$ cat src/rtl/spi_reg_bridge.sv
// SPI mode-0 slave that turns header + burst data frames into register-bus
// write/read strobes; all SPI inputs are synchronised into the clk domain.
module spi_reg_bridge #(
  parameter int unsigned ADDR_W      = 4,
  parameter int unsigned DATA_W      = 8,
  parameter int unsigned SYNC_STAGES = 2
) (
  input  logic              clk,
  input  logic              rst,
  input  logic              spi_cs_n,
  input  logic              spi_clk,
  input  logic              spi_mosi,
  output logic              spi_miso,
  output logic [ADDR_W-1:0] reg_addr,
  output logic [DATA_W-1:0] reg_wdata,
  output logic              reg_wr,
  output logic              reg_rd,
  input  logic [DATA_W-1:0] reg_rdata,
  output logic              frame_err,
  output logic              busy
);

  localparam int unsigned CNT_W = $clog2(DATA_W);
  localparam int unsigned HDR_W = 8;

  typedef enum logic [1:0] {IDLE, CMD, DATA} state_e;

  logic [SYNC_STAGES-1:0] cs_sync_q, sclk_sync_q, mosi_sync_q, vld_q;
  logic cs_prev_q, sclk_prev_q, armed_q, armed_d;
  logic cs_s, sclk_s, mosi_s;
  logic cs_fall_c, cs_rise_c, sclk_rise_c, sclk_fall_c;

  state_e            state_q, state_d;
  logic [CNT_W-1:0]  cnt_q, cnt_d;
  logic [DATA_W-1:0] shift_q, shift_d, miso_sr_q, miso_sr_d, hold_q, hold_d;
  logic [DATA_W-1:0] wdata_q, wdata_d;
  logic [ADDR_W-1:0] addr_q, addr_d;
  logic wr_q, wr_d, rd_q, rd_d, ferr_q, ferr_d, busy_q, busy_d, miso_q, miso_d;
  logic wr_mode_q, wr_mode_d, inc_q, inc_d, load_pend_q, load_pend_d, rd_dly_q;

  assign cs_s   = cs_sync_q[SYNC_STAGES-1];
  assign sclk_s = sclk_sync_q[SYNC_STAGES-1];
  assign mosi_s = mosi_sync_q[SYNC_STAGES-1];

  // A cs_n fall only counts once a genuine high has been seen since reset.
  assign cs_fall_c   = armed_q & cs_prev_q & ~cs_s;
  assign cs_rise_c   = ~cs_prev_q & cs_s;
  assign sclk_rise_c = ~sclk_prev_q & sclk_s;
  assign sclk_fall_c = sclk_prev_q & ~sclk_s;

  always_ff @(posedge clk) begin
    if (rst) begin
      cs_sync_q   <= '1;
      sclk_sync_q <= '0;
      mosi_sync_q <= '0;
      vld_q       <= '0;
      cs_prev_q   <= 1'b1;
      sclk_prev_q <= 1'b0;
      armed_q     <= 1'b0;
      state_q     <= IDLE;
      cnt_q       <= '0;
      shift_q     <= '0;
      miso_sr_q   <= '0;
      hold_q      <= '0;
      wdata_q     <= '0;
      addr_q      <= '0;
      wr_q        <= 1'b0;
      rd_q        <= 1'b0;
      ferr_q      <= 1'b0;
      busy_q      <= 1'b0;
      miso_q      <= 1'b0;
      wr_mode_q   <= 1'b0;
      inc_q       <= 1'b0;
      load_pend_q <= 1'b0;
      rd_dly_q    <= 1'b0;
    end else begin
      cs_sync_q   <= {cs_sync_q[SYNC_STAGES-2:0], spi_cs_n};
      sclk_sync_q <= {sclk_sync_q[SYNC_STAGES-2:0], spi_clk};
      mosi_sync_q <= {mosi_sync_q[SYNC_STAGES-2:0], spi_mosi};
      vld_q       <= {vld_q[SYNC_STAGES-2:0], 1'b1};
      cs_prev_q   <= cs_s;
      sclk_prev_q <= sclk_s;
      armed_q     <= armed_d;
      state_q     <= state_d;
      cnt_q       <= cnt_d;
      shift_q     <= shift_d;
      miso_sr_q   <= miso_sr_d;
      hold_q      <= hold_d;
      wdata_q     <= wdata_d;
      addr_q      <= addr_d;
      wr_q        <= wr_d;
      rd_q        <= rd_d;
      ferr_q      <= ferr_d;
      busy_q      <= busy_d;
      miso_q      <= miso_d;
      wr_mode_q   <= wr_mode_d;
      inc_q       <= inc_d;
      load_pend_q <= load_pend_d;
      rd_dly_q    <= rd_q;
    end
  end

  always_comb begin
    state_d     = state_q;
    cnt_d       = cnt_q;
    shift_d     = shift_q;
    miso_sr_d   = miso_sr_q;
    hold_d      = hold_q;
    wdata_d     = wdata_q;
    addr_d      = addr_q;
    wr_d        = 1'b0;
    rd_d        = 1'b0;
    ferr_d      = 1'b0;
    wr_mode_d   = wr_mode_q;
    inc_d       = inc_q;
    load_pend_d = load_pend_q;
    armed_d     = armed_q | (vld_q[SYNC_STAGES-1] & cs_s);

    if ((wr_q | rd_q) & inc_q) addr_d = addr_q + ADDR_W'(1);
    // Read data arrives one cycle after the strobe; park it for the next fall.
    if (rd_dly_q) begin
      hold_d      = reg_rdata;
      load_pend_d = 1'b1;
    end

    unique case (state_q)
      IDLE: begin
        if (cs_fall_c) begin
          state_d     = CMD;
          cnt_d       = '0;
          miso_sr_d   = '0;
          load_pend_d = 1'b0;
        end
      end
      CMD: begin
        if (cs_rise_c) begin
          state_d = IDLE;
          ferr_d  = (cnt_q != '0);
        end else if (sclk_rise_c) begin
          shift_d = {shift_q[DATA_W-2:0], mosi_s};
          cnt_d   = cnt_q + CNT_W'(1);
          if (cnt_q == CNT_W'(HDR_W - 1)) begin
            state_d   = DATA;
            cnt_d     = '0;
            wr_mode_d = shift_q[6];
            inc_d     = shift_q[5];
            addr_d    = ADDR_W'({shift_q[6:0], mosi_s});
            rd_d      = ~shift_q[6];
          end
        end
      end
      DATA: begin
        if (cs_rise_c) begin
          state_d = IDLE;
          ferr_d  = (cnt_q != '0);
        end else begin
          if (sclk_rise_c) begin
            shift_d = {shift_q[DATA_W-2:0], mosi_s};
            cnt_d   = cnt_q + CNT_W'(1);
            if (cnt_q == CNT_W'(DATA_W - 1)) begin
              cnt_d = '0;
              if (wr_mode_q) begin
                wr_d    = 1'b1;
                wdata_d = {shift_q[DATA_W-2:0], mosi_s};
              end else begin
                rd_d = 1'b1;
              end
            end
          end
          if (sclk_fall_c) begin
            if (load_pend_q) begin
              miso_sr_d   = hold_q;
              load_pend_d = 1'b0;
            end else if (rd_dly_q) begin
              miso_sr_d   = reg_rdata;
              load_pend_d = 1'b0;
            end else begin
              miso_sr_d = {miso_sr_q[DATA_W-2:0], 1'b0};
            end
          end
        end
      end
      default: state_d = IDLE;
    endcase

    busy_d = (state_d != IDLE);
    miso_d = (state_d == DATA) && !wr_mode_d && miso_sr_d[DATA_W-1];
  end

  assign spi_miso  = miso_q;
  assign reg_addr  = addr_q;
  assign reg_wdata = wdata_q;
  assign reg_wr    = wr_q;
  assign reg_rd    = rd_q;
  assign frame_err = ferr_q;
  assign busy      = busy_q;

endmodule

$ cat config.mk
export PLATFORM = ihp-sg13g2
export DESIGN_NAME = spi_reg_bridge
export DESIGN_NICKNAME = d
export VERILOG_FILES = /design/src/rtl/spi_reg_bridge.sv
export SDC_FILE = /design/constraint.sdc
export NUM_CORES = 1
export LEC_CHECK = 0
export ABC_AREA = 1
export CAP_MARGIN = 20
export CORE_UTILIZATION = 55
export DETAILED_ROUTE_END_ITERATION = 12
export DONT_BUFFER_PORTS = 1
export GPL_TIMING_DRIVEN = 0
export PLACE_DENSITY = 0.85
export SETUP_SLACK_MARGIN = 0.5
export SLEW_MARGIN = 30
export SYNTH_ARGS = -nofsm -noshare
export SYNTH_HDL_FRONTEND = slang
export SYNTH_SLANG_ARGS = --single-unit
$ cat constraint.sdc
create_clock -name clk -period 1.5 [get_ports clk]
set_input_delay 0 -clock clk [delete_from_list [all_inputs] [get_ports clk]]
set_output_delay 0 -clock clk [all_outputs]
set_load 0.02 [all_outputs]
==> summary.txt, run 1 <==
STA
  – Peak clock frequency supported by timing: 0.915 GHz
  – Hold slack final: 92.4 ps
  – Max-fanout violation count: 1
  – Fraction of the cycle the final worst path needs: 72.9%
  – Max Slew Vio Count: 0
  – Relative slew slack: 90.4%
  – Time the worst path needs with I/O delays and setup: 1090 ps
  – Number of hold violations in the final report: 0
  – Unrepaired setup endpoints after global routing: yes
  – Clock Skews: 3.73 ps
  – Setup Viol. Count Final: 0
  – Sum of negative setup slack: 0 ps
  – Slew at the pin closest to its max-slew limit: 242 ps

Worst setup path
  – Setup crit start: sclk_prev_q
  – Kind of critical path: reg -> reg
  – CP Launch Type: flop
  – Worst Path Max Fanout: 3
  – Launch instance of the worst register-to-register path: sclk_prev_q
  – R2R depth: 9
  – Arrival @ worst endpoint: 1300 ps
  – R2r setup slk: 410 ps
  – Capturing point of the worst reg2reg path: busy
  – Category of the worst setup path capture point: flop
  – Crit path required time: 1710 ps

Synthesis
  – Post-Syn Area: 4960 sq um
  – Sequential share of the synthesized area: 59.3%
  – Cell taking the most area after synthesis: dfrbpq_1
  – Synthesis-stage register bit count: 60
  – Synthesis Warnings: 1
  – Gate count of the mapped netlist: 290
  – Number of distinct library cells after synthesis: 28
  – Top post-synthesis cells by area: dfrbpq_1 (59%), a21oi_1 (6.2%), o21ai_1 (5.7%)
  – Area share of the largest cell type after synthesis: 59.3%
  – Dominant register cell in the synthesized netlist: dfrbpq_1
  – Per-instance average area after synthesis: 17.1 sq um

GRT
  – Pin count of the biggest net entering global routing: 17
  – Gr ovfl total: 0
  – Number of antenna violations at the first check in global routing: 0
  – Global-route wire length before repair: 14,400 um
  – Vias in the first global route: 2,234
  – Overall track demand over capacity in global routing: 7.73%

Routing
  – Iteration count of the initial detailed-routing pass: 4
  – Vias per cell: 5.41
  – Average routed wire per standard cell: 22.9 um
  – Vias: 2,380
  – Antenna-violating nets left: 0
  – Wire length after detailed routing: 10,100 um
  – Number of DRC markers after the initial detailed-route iteration: 204
  – Remaining DRCs: 0

Pwr
  – LEAKAGE: 172 nW
  – PnR Total Power: 3.54 mW
  – Power Density: 526 nW/um^2
  – Max IR drop VDD: 2.39 mV

Worst hold path
  – Hold Path Depth: 5
  – Hold Path End: hold_q[7]
  – Worst min-delay path class: in -> reg
  – Critical hold path startpoint: rst

Die
  – Die footprint: 16,900 sq um
  – Std-Cell Core Area: 8580 sq um
  – Number of standard-cell rows in the floorplan: 24
  – Vertical die dimension: 130 um
  – IO Count: 30
  – Starting Density: 57.8%
  – Total number of tap cells: 0
  – Chip width: 130 um

Clocking
  – CTS Root Buffer Type: buf_4
  – Clock transition time at the flip-flop clock pins of the worst setup and hold paths: 30 ps
  – TritonCTS clock tree: built
  – Buffer levels on the longest clock path: 2
  – Clk Latency, worst-skew pair: 330 ps
  – Number of sinks handled by clock tree synthesis: 60
  – Total CTS buffers: 17
  – Max H-tree Level: 4

Run
  – Max-cap viol count: 0

Final layout
  – Most common cell after layout, fill and taps aside: tiehi
  – Most frequent cells in the layout: tiehi (60), dfrbpq_1 (50), buf_1 (46), inv_1 (35), a21oi_1 (33)
  – Fraction of layout instances using a drive strength above 1: 20.0%
  – Synthesis-to-finish area growth: 35.9%
  – # fillers: 309
  – Ant. Diodes: 0
  – Fin nets: 451
  – Final core utilization: 78.6%

Outcome
  – Status: finished, violations left
  – Failing checks: max-fanout violations

Placed design
  – IO buf count: 0
  – Placer's final routability congestion estimate: 0.474
  – HPWL Detailed: 6250 um
per-stage QoR:
step / cells / worst slack, ps / area (sq um)
floorplan: 349 / 604 / 5390
CTS: 417 / 494 / 6440
finish: 440 / 407 / 6740
global placement: 349 / 498 / 5390
detailed placement: 361 / 306 / 5470
global route: 440 / 333 / 6740
layout make-up:
| type | instances | area, sq um | area share [%] |
|---|---|---|---|
| inverter | 38 | 234 | 3.47 |
| clock buffer | 17 | 392 | 5.82 |
| buffer | 12 | 140 | 2.07 |
| multi-input combinational | 179 | 1700 | 25.2 |
| tie | 60 | 435 | 6.46 |
| sequential | 60 | 2960 | 43.9 |
| clock inverter | 4 | 21.8 | 0.323 |
| timing repair buffer | 70 | 858 | 12.7 |
critical path, stage by stage (launching register included):
cell and delay, ps:
dfrbpq_1 170, inv_2 40, nand2_2 70, nor3_2 180, buf_2 130, buf_2 80
inv_1 40, a21oi_1 80, nor2_1 60, or2_1 120
state kept, by name, indices dropped and copies added (netlist names), 2 cells and up:
| register | flops |
|---|---|
| shift_q | 7 |
| vld_q | 2 |
| reg_wdata | 8 |
| cnt_q | 3 |
| cs_sync_q | 2 |
| sclk_sync_q | 2 |
| miso_sr_q | 8 |
| state_q | 2 |
| reg_addr | 4 |
| mosi_sync_q | 2 |
| hold_q | 8 |
metal layers:
layer   track usage, %  wire length [um]
Metal2            21.3              5660
Metal3            10.6              3700
Metal4           0.468               654
Metal5               0                55
synthesized netlist by cell type, types with 4 or more instances:
cell type / count
dfrbpq_1: 60
inv_1: 35
a21oi_1: 34
o21ai_1: 31
nor2_1: 29
nand2_1: 21
nor3_2: 11
nor2b_1: 10
nand3_1: 9
nand2b_1: 7
nand2_2: 6
buf_1: 5
nor2_2: 5
nand4_1: 4
what timing repair did:
item,in CTS,in global routing
hold buffers,14,0
resized for setup,29,21
endpoints found under the hold margin,22,0
pin swaps,16,15
setup buffers,21,23
endpoints found under the setup margin,32,36
worst max path at each step:
stage | to | slack [ps] | depth (start not counted)
after floorplan | miso_sr_q[7] | 600 | 8
after global placement | reg_wdata[4] | 500 | 7
after detailed placement | reg_wdata[5] | 310 | 8
after CTS | spi_miso | 490 | 9
after global routing | spi_miso | 330 | 9
final | busy | 410 | 9
kinds of logic after synthesis:
group,share of synthesized area (%)
AOI/OAI and AO/OA,12.8
xor gates and xnor gates,0.585
buffers and inverters,6.99
DFF,59.3
other,0.146
and+or+nand+nor,20.2
power breakdown:
part	internal, mW	switching, mW
sequential	2.17	0.00622
combinational	0.0425	0.0626
clock	0.809	0.450
total	3.03	0.519
Power figures use the tool's default switching activity.
==> inputs of run 2 (changes only) <==
--- a/config.mk
+++ b/config.mk
@@ -11,7 +11,7 @@
 export DETAILED_ROUTE_END_ITERATION = 12
 export DONT_BUFFER_PORTS = 1
 export GPL_TIMING_DRIVEN = 0
-export PLACE_DENSITY = 0.85
+export PLACE_DENSITY = 0.88
 export SETUP_SLACK_MARGIN = 0.5
 export SLEW_MARGIN = 30
 export SYNTH_ARGS = -nofsm -noshare
==> constraint.sdc (replaced) <==
create_clock -name clk -period 1 [get_ports clk]
set_input_delay 0 -clock clk [delete_from_list [all_inputs] [get_ports clk]]
set_output_delay 0 -clock clk [all_outputs]
set_load 0.02 [all_outputs]
==> summary.txt, run 2 (same netlist as run 1, synthesis figures left out) <==
Placed design
  – Placed Area: 5570 sq um (+1.8%)
  – IO buf count: 0 (unchanged)
  – Placer's final routability congestion estimate: 0.491 (+3.7%)
  – HPWL Detailed: 6300 um (+0.76%)
  – Cells after DPL: 361 (unchanged)

Pwr
  – Clock share of power: 37.8% (+2.3 points)
  – LEAKAGE: 158 nW (-8.4%)
  – Relative contribution of combinational cells to total power: 3.4% (+0.4 points)
  – Power Density: 750 nW/um^2 (+43%)
  – Max IR drop VDD: 6.98 mV (+190%)
  – Power spent charging and discharging nets: 0.886 mW (+71%)
  – P_int: 4.68 mW (+55%)
  – Sw frac: 15.9% (+1.3 points)
  – Flop pwr share: 58.8% (-2.7 points)

Routing
  – Antenna-violating nets left: 0 (unchanged)
  – Iteration count of the initial detailed-routing pass: 5 (+1)
  – Vias per cell: 5.96 (+10%)
  – Wire length after detailed routing: 12,800 um (+27%)
  – Remaining DRCs: 0 (unchanged)
  – Number of DRC markers after the initial detailed-route iteration: 218 (+6.9%)
  – Average routed wire per standard cell: 27.5 um (+20%)
  – Vias: 2,778 (+17%)

Clocking
  – Clock transition time at the flip-flop clock pins of the worst setup and hold paths: 30 ps (about the same)
  – Number of sinks handled by clock tree synthesis: 60 (unchanged)
  – Buffer levels on the longest clock path: 2 (unchanged)
  – Max H-tree Level: 4 (unchanged)
  – Count of hold-fix buffers inserted at cts: 12 (-2)
  – TritonCTS clock tree: built
  – CTS Root Buffer Type: buf_4
  – Total CTS buffers: 17 (unchanged)
  – Clk Latency, worst-skew pair: 330 ps (about the same)

Die
  – IO Count: 30 (unchanged)
  – Total number of tap cells: 0 (unchanged)
  – Die footprint: 16,900 sq um (unchanged)
  – Chip width: 130 um (unchanged)
  – Number of standard-cell rows in the floorplan: 24 (unchanged)
  – Std-Cell Core Area: 8580 sq um (unchanged)
  – Vertical die dimension: 130 um (unchanged)
  – Starting Density: 57.8% (unchanged)

STA
  – Slew at the pin closest to its max-slew limit: 306 ps (+64.9 ps)
  – Max-fanout violation count: 1 (unchanged)
  – Max Slew Vio Count: 0 (unchanged)
  – Setup Viol. Count Final: 35 (+35)
  – Hold slack final: -201 ps (-294 ps)
  – Final worst-path setup slack: -130 ps (-537 ps)
  – Unrepaired setup endpoints after global routing: yes
  – Peak clock frequency supported by timing: 0.885 GHz (-3.2%)
  – Fraction of the cycle the final worst path needs: 113% (+40 points)
  – Relative slew slack: 87.8% (-2.6 points)
  – Clock Skews: 6.80 ps (+3.07 ps)
  – Number of hold violations in the final report: 5 (+5)
  – Time the worst path needs with I/O delays and setup: 1130 ps (+36.7 ps)
  – Sum of negative setup slack: -2210 ps (-2210 ps)

Worst setup path
  – Arrival @ worst endpoint: 1320 ps (+20 ps)
  – Kind of critical path: reg -> reg
  – Cell Chain, Critical Path: xor2_1 -> nand2_2 -> buf_8 -> buf_16 -> inv_8 -> o21ai_1 -> a21oi_1
  – Largest stage delay on the critical path: 230 ps (+50 ps)
  – Category of the worst setup path capture point: flop
  – Crit path required time: 1190 ps (-520 ps)
  – Worst Path Max Fanout: 7 (+4)
  – CP Launch Type: flop
  – Critical Path Slowest Stage Cell: dfrbpq_2

GRT
  – Vias in the first global route: 2,519 (+13%)
  – Number of antenna violations at the first check in global routing: 0 (unchanged)
  – Global-route wire length before repair: 17,000 um (+18%)
  – Gr ovfl total: 0 (unchanged)
  – Pin count of the biggest net entering global routing: 17 (unchanged)
  – Overall track demand over capacity in global routing: 9.06% (+1.3 points)

Final layout
  – Fraction of layout instances using a drive strength above 1: 32.8% (+13 points)
  – Fin nets: 466 (+3.3%)
  – Most frequent cells in the layout: buf_1 (60), tiehi (60), dfrbpq_1 (34), inv_1 (33), o21ai_1 (31)
  – Ant. Diodes: 0 (unchanged)
  – Final non-filler cell area: 7420 sq um (+10%)
  – Number of standard cells in the final layout excluding fillers: 466 (+5.9%)
  – Synthesis-to-finish area growth: 49.6%
  – Final core utilization: 86.5% (+7.9 points)

Outcome
  – Status: finished, violations left
  – Failing checks: negative hold slack, max-fanout violations, negative setup slack

Worst hold path
  – Worst min-delay path class: in -> reg

Run
  – Max-cap viol count: 0 (unchanged)
-- run 2: cell types whose count changed in the layout (fill, tap and decap cells not counted), sizes merged --
cell | previous run | this run
dlygate4sd3 | 14 | 11
dlygate4sd2 | 0 | 1
buf | 85 | 113
-- run 2: repair_timing --
action	CTS	global route
gates resized for setup	70	52
pin swaps	25	21
setup endpoints to repair	70	76
gates cloned	0	0
setup buffers	39	22
hold endpoints to repair	25	5
-- run 2: routing by layer --
metal   GRT usage (%)  wire length (um)  vias up
Metal1              -                 -     1267
Metal2           25.4              6580     1317
Metal3           12.5              4880      192
Metal4          0.110              1350        2
Metal5              0                 6        -
-- run 2: per-stage QoR --
stage | setup WS, ps | power, mW
detailed placement | -179 | 3.40
finish | -130 | 5.57
CTS | -19.3 | 5.50
global route | -174 | 5.71
global placement | 23.4 | 3.39
floorplan | 140 | 3.38
-- run 2: cell type report --
| class | count | area (sq um) |
|---|---|---|
| buffer | 12 | 203 |
| multi-input combinational | 179 | 1840 |
| tie | 60 | 435 |
| clock buffer | 28 | 472 |
| clock inverter | 4 | 21.8 |
| timing repair buffer | 85 | 1190 |
| sequential | 60 | 2990 |
| inverter | 38 | 269 |
| fill | 212 | 1160 |
-- run 2: worst paths after layout --
kind                              startpoint         end  slack, ps  cells after the start
worst max register to register    state_q[1]  shift_q[1]       -130                      7
worst min register to register      vld_q[0]    vld_q[1]        260                      1
worst max-delay path              state_q[1]  shift_q[1]       -130                      7
worst min-delay path            reg_rdata[1]   hold_q[1]       -200                      2
-- run 2: critical path: cells and delay by family (launching register included) --
family / cells / cell delay, ps
buf+inv: 3 / 220
compound gates: 2 / 220
flops: 1 / 230
xor+xnor: 1 / 200
simple gates: 1 / 120
-- run 2: power groups by stage --
stage	Clock (mW)	Combinational [mW]	Sequential (mW)
after floorplan	0	0.0810	3.30
after global placement	0	0.0970	3.30
after detailed placement	0	0.106	3.30
after CTS	2.08	0.145	3.27
after global routing	2.23	0.205	3.27
final	2.10	0.188	3.27
==> inputs of run 3 (changes only) <==
--- a/config.mk
+++ b/config.mk
@@ -6,13 +6,15 @@
 export NUM_CORES = 1
 export LEC_CHECK = 0
 export ABC_AREA = 1
+export BUFFER_PORTS_ARGS = -buffer_cell sg13g2_buf_1
 export CAP_MARGIN = 20
-export CORE_UTILIZATION = 55
+export CORE_MARGIN = 22
+export CORE_UTILIZATION = 52
 export DETAILED_ROUTE_END_ITERATION = 12
-export DONT_BUFFER_PORTS = 1
 export GPL_TIMING_DRIVEN = 0
 export PLACE_DENSITY = 0.88
 export SETUP_SLACK_MARGIN = 0.5
+export SKIP_CTS_REPAIR_TIMING = 1
 export SLEW_MARGIN = 30
 export SYNTH_ARGS = -nofsm -noshare
 export SYNTH_HDL_FRONTEND = slang
==> summary.txt, run 3 (same netlist as run 1, synthesis figures left out) <==
Pwr
  – P_int: 4.66 mW (-0.42%)
  – Relative contribution of combinational cells to total power: 3.1% (-0.3 points)
  – Clock share of power: 37.6% (-0.2 points)
  – Power spent charging and discharging nets: 0.850 mW (-4.0%)
  – Sw frac: 15.4% (-0.49 points)
  – Max IR drop VDD: 6.73 mV (-3.5%)
  – LEAKAGE: 193 nW (+22%)
  – Power Density: 754 nW/um^2 (+0.50%)
  – Flop pwr share: 59.4% (+0.6 points)

STA
  – Number of hold violations in the final report: 4 (-1)
  – Slew at the pin closest to its max-slew limit: 223 ps (-83.5 ps)
  – Hold slack final: -149 ps (+52.5 ps)
  – Setup Viol. Count Final: 27 (-23%)
  – Clock Skews: 6.06 ps (-0.740 ps)
  – Peak clock frequency supported by timing: 0.912 GHz (+3.1%)
  – Max Slew Vio Count: 0 (unchanged)
  – Final worst-path setup slack: -96.5 ps (+33.5 ps)
  – Max-fanout violation count: 1 (unchanged)
  – Time the worst path needs with I/O delays and setup: 1100 ps (-33.5 ps)
  – Fraction of the cycle the final worst path needs: 110% (-3.4 points)
  – Unrepaired setup endpoints after global routing: yes
  – Sum of negative setup slack: -1310 ps (+897 ps)
  – Relative slew slack: 91.1% (+3.3 points)

Clocking
  – Max H-tree Level: 4 (unchanged)
  – Clk Latency, worst-skew pair: 330 ps (about the same)
  – TritonCTS clock tree: built
  – Buffer levels on the longest clock path: 2 (unchanged)
  – CTS Root Buffer Type: buf_4
  – Number of sinks handled by clock tree synthesis: 60 (unchanged)
  – Clock transition time at the flip-flop clock pins of the worst setup and hold paths: 30 ps (about the same)
  – Total CTS buffers: 17 (unchanged)

Worst setup path
  – R2r setup slk: -100 ps (+30 ps)
  – Worst Path Max Fanout: 5 (-2)
  – Cell Chain, Critical Path: inv_2 -> nand2_2 -> nor3_2 -> nand2_2 -> buf_1 -> nand2_1 -> nand2_2 -> buf_1 -> nor2_1
  – Critical Path Slowest Stage Cell: dfrbpq_1
  – CP Launch Type: flop
  – Kind of critical path: reg -> reg
  – Arrival @ worst endpoint: 1290 ps (-30 ps)
  – Largest stage delay on the critical path: 180 ps (-50 ps)
  – R2R depth: 9 (+2)
  – Critical path's most frequent cell: nand2_2
  – Category of the worst setup path capture point: flop
  – Launch instance of the worst register-to-register path: sclk_prev_q
  – Capturing point of the worst reg2reg path: wr_mode_q
  – Crit path required time: 1200 ps (about the same)

Routing
  – Routed length on Metal3: 3930 um (-20%)
  – Remaining DRCs: 0 (unchanged)
  – Number of DRC markers after the initial detailed-route iteration: 240 (+10%)
  – Routed length on Metal2: 6100 um (-7.2%)
  – Wire length after detailed routing: 11,200 um (-13%)
  – Uppermost layer routed: Metal5
  – Iteration count of the initial detailed-routing pass: 4 (-1)
  – Average routed wire per standard cell: 24.2 um (-12%)
  – Antenna-violating nets left: 0 (unchanged)
  – Vias: 2,597 (-6.5%)
  – DR WL Metal4: 1110 um (-18%)
  – Vias per cell: 5.65 (-5.3%)

Die
  – Chip width: 142 um (+9.0%)
  – IO Count: 30 (unchanged)
  – Die footprint: 20,100 sq um (+19%)
  – Starting Density: 53.9% (-4.0 points)
  – Std-Cell Core Area: 9210 sq um (+7.3%)
  – Number of standard-cell rows in the floorplan: 25 (+4.2%)
  – Vertical die dimension: 142 um (+9.0%)
  – Total number of tap cells: 0 (unchanged)

Placed design
  – Placer's final routability congestion estimate: 0.474 (-3.5%)
  – IO buf count: 29 (+29)
  – HPWL Detailed: 6590 um (+4.7%)

Run
  – Max-cap viol count: 0 (unchanged)

Final layout
  – Most common cell after layout, fill and taps aside: tiehi
  – Total area of multi-input combinational cells: 1750 sq um (-5.0%)
  – Seq. cell area: 2980 sq um (-0.12%)
  – Synthesis-to-finish area growth: 47.4%
  – Ant. Diodes: 0 (unchanged)
  – Final core utilization: 79.4% (-7.1 points)
  – # fillers: 327 (+54%)
  – Fin nets: 461 (-1.1%)
  – Fraction of layout instances using a drive strength above 1: 29.3% (-3.5 points)
  – Most frequent cells in the layout: tiehi (60), buf_1 (49), buf_8 (41), dfrbpq_1 (36), inv_1 (34)

Worst hold path
  – Hold Path Depth: 3 (+1)
  – Critical hold path startpoint: reg_rdata[0]
  – Worst min-delay path class: in -> reg
  – Hold Path End: hold_q[0]

GRT
  – Number of antenna violations at the first check in global routing: 0 (unchanged)
  – Global-route wire length before repair: 13,800 um (-19%)
  – Overall track demand over capacity in global routing: 6.24% (-2.8 points)
  – Vias in the first global route: 2,214 (-12%)
  – Pin count of the biggest net entering global routing: 17 (unchanged)
  – Gr ovfl total: 0 (unchanged)

Outcome
  – Failing checks: negative hold slack, max-fanout violations, negative setup slack
  – Status: finished, violations left
==> run 3: changes by cell type in the layout (fill, tap and decap cells not counted), moves of 2 or more <==
cell,change
buf_1,-11
nor2_2,-13
buf_8,+11
dfrbpq_2,-2
buf_16,-3
a21oi_2,-7
a21oi_1,+7
nor2_1,+13
dfrbpq_1,+2
==> run 3: per-layer routing <==
| layer | vias up | global-route usage, % |
|---|---|---|
| Metal5 | - | 0 |
| Metal4 | 2 | 0.0946 |
| Metal3 | 164 | 8.96 |
| Metal2 | 1168 | 17.0 |
| Metal1 | 1263 | - |
==> run 3: worst max path at each step <==
| stage | startpoint | endpoint | slack, ps | depth (start not counted) |
|---|---|---|---|---|
| finish | sclk_prev_q | wr_mode_q | -100 | 9 |
| global route | state_q[1] | reg_wdata[2] | -170 | 11 |
| CTS | cs_prev_q | miso_sr_q[7] | -200 | 9 |
| detailed placement | cs_prev_q | miso_sr_q[7] | -180 | 9 |
| global placement | sclk_sync_q[1] | reg_wdata[6] | 40 | 7 |
| floorplan | sclk_sync_q[1] | reg_wdata[1] | 140 | 7 |
==> run 3: critical path: cells and delay by family, from the launching register on <==
family                 cells  cell delay, ps
buffers and inverters      3             220
flip-flops                 1             180
AND/OR/NAND/NOR            6             550
==> run 3: power groups by stage <==
stage | logic, mW | clock network [mW] | registers (mW)
after floorplan | 0.0810 | 0 | 3.30
after global placement | 0.109 | 0 | 3.30
after detailed placement | 0.119 | 0 | 3.30
after CTS | 0.119 | 2.07 | 3.27
after global routing | 0.185 | 2.20 | 3.27
final | 0.169 | 2.07 | 3.27
==> run 3: layout make-up <==
type	instances	area share, %
clock inverters	4	0.298
multi-input cells	179	24.0
repair buffers	80	16.6
clock buffers	27	6.36
inverters	38	3.43
plain buffers	12	2.58
tie cells	60	5.96
flip-flops and latches	60	40.8
==> run 3: metrics by stage <==
stage / power (mW) / setup WS [ps] / cells / instance area (sq um)
3_3_place_gp: 3.41 / 35.0 / 378 / 5690
2_1_floorplan: 3.38 / 140 / 349 / 5480
6_report: 5.51 / -96.5 / 460 / 7310
5_1_grt: 5.66 / -166 / 460 / 7310
4_1_cts: 5.46 / -197 / 421 / 6270
3_5_place_dp: 3.42 / -178 / 390 / 5780
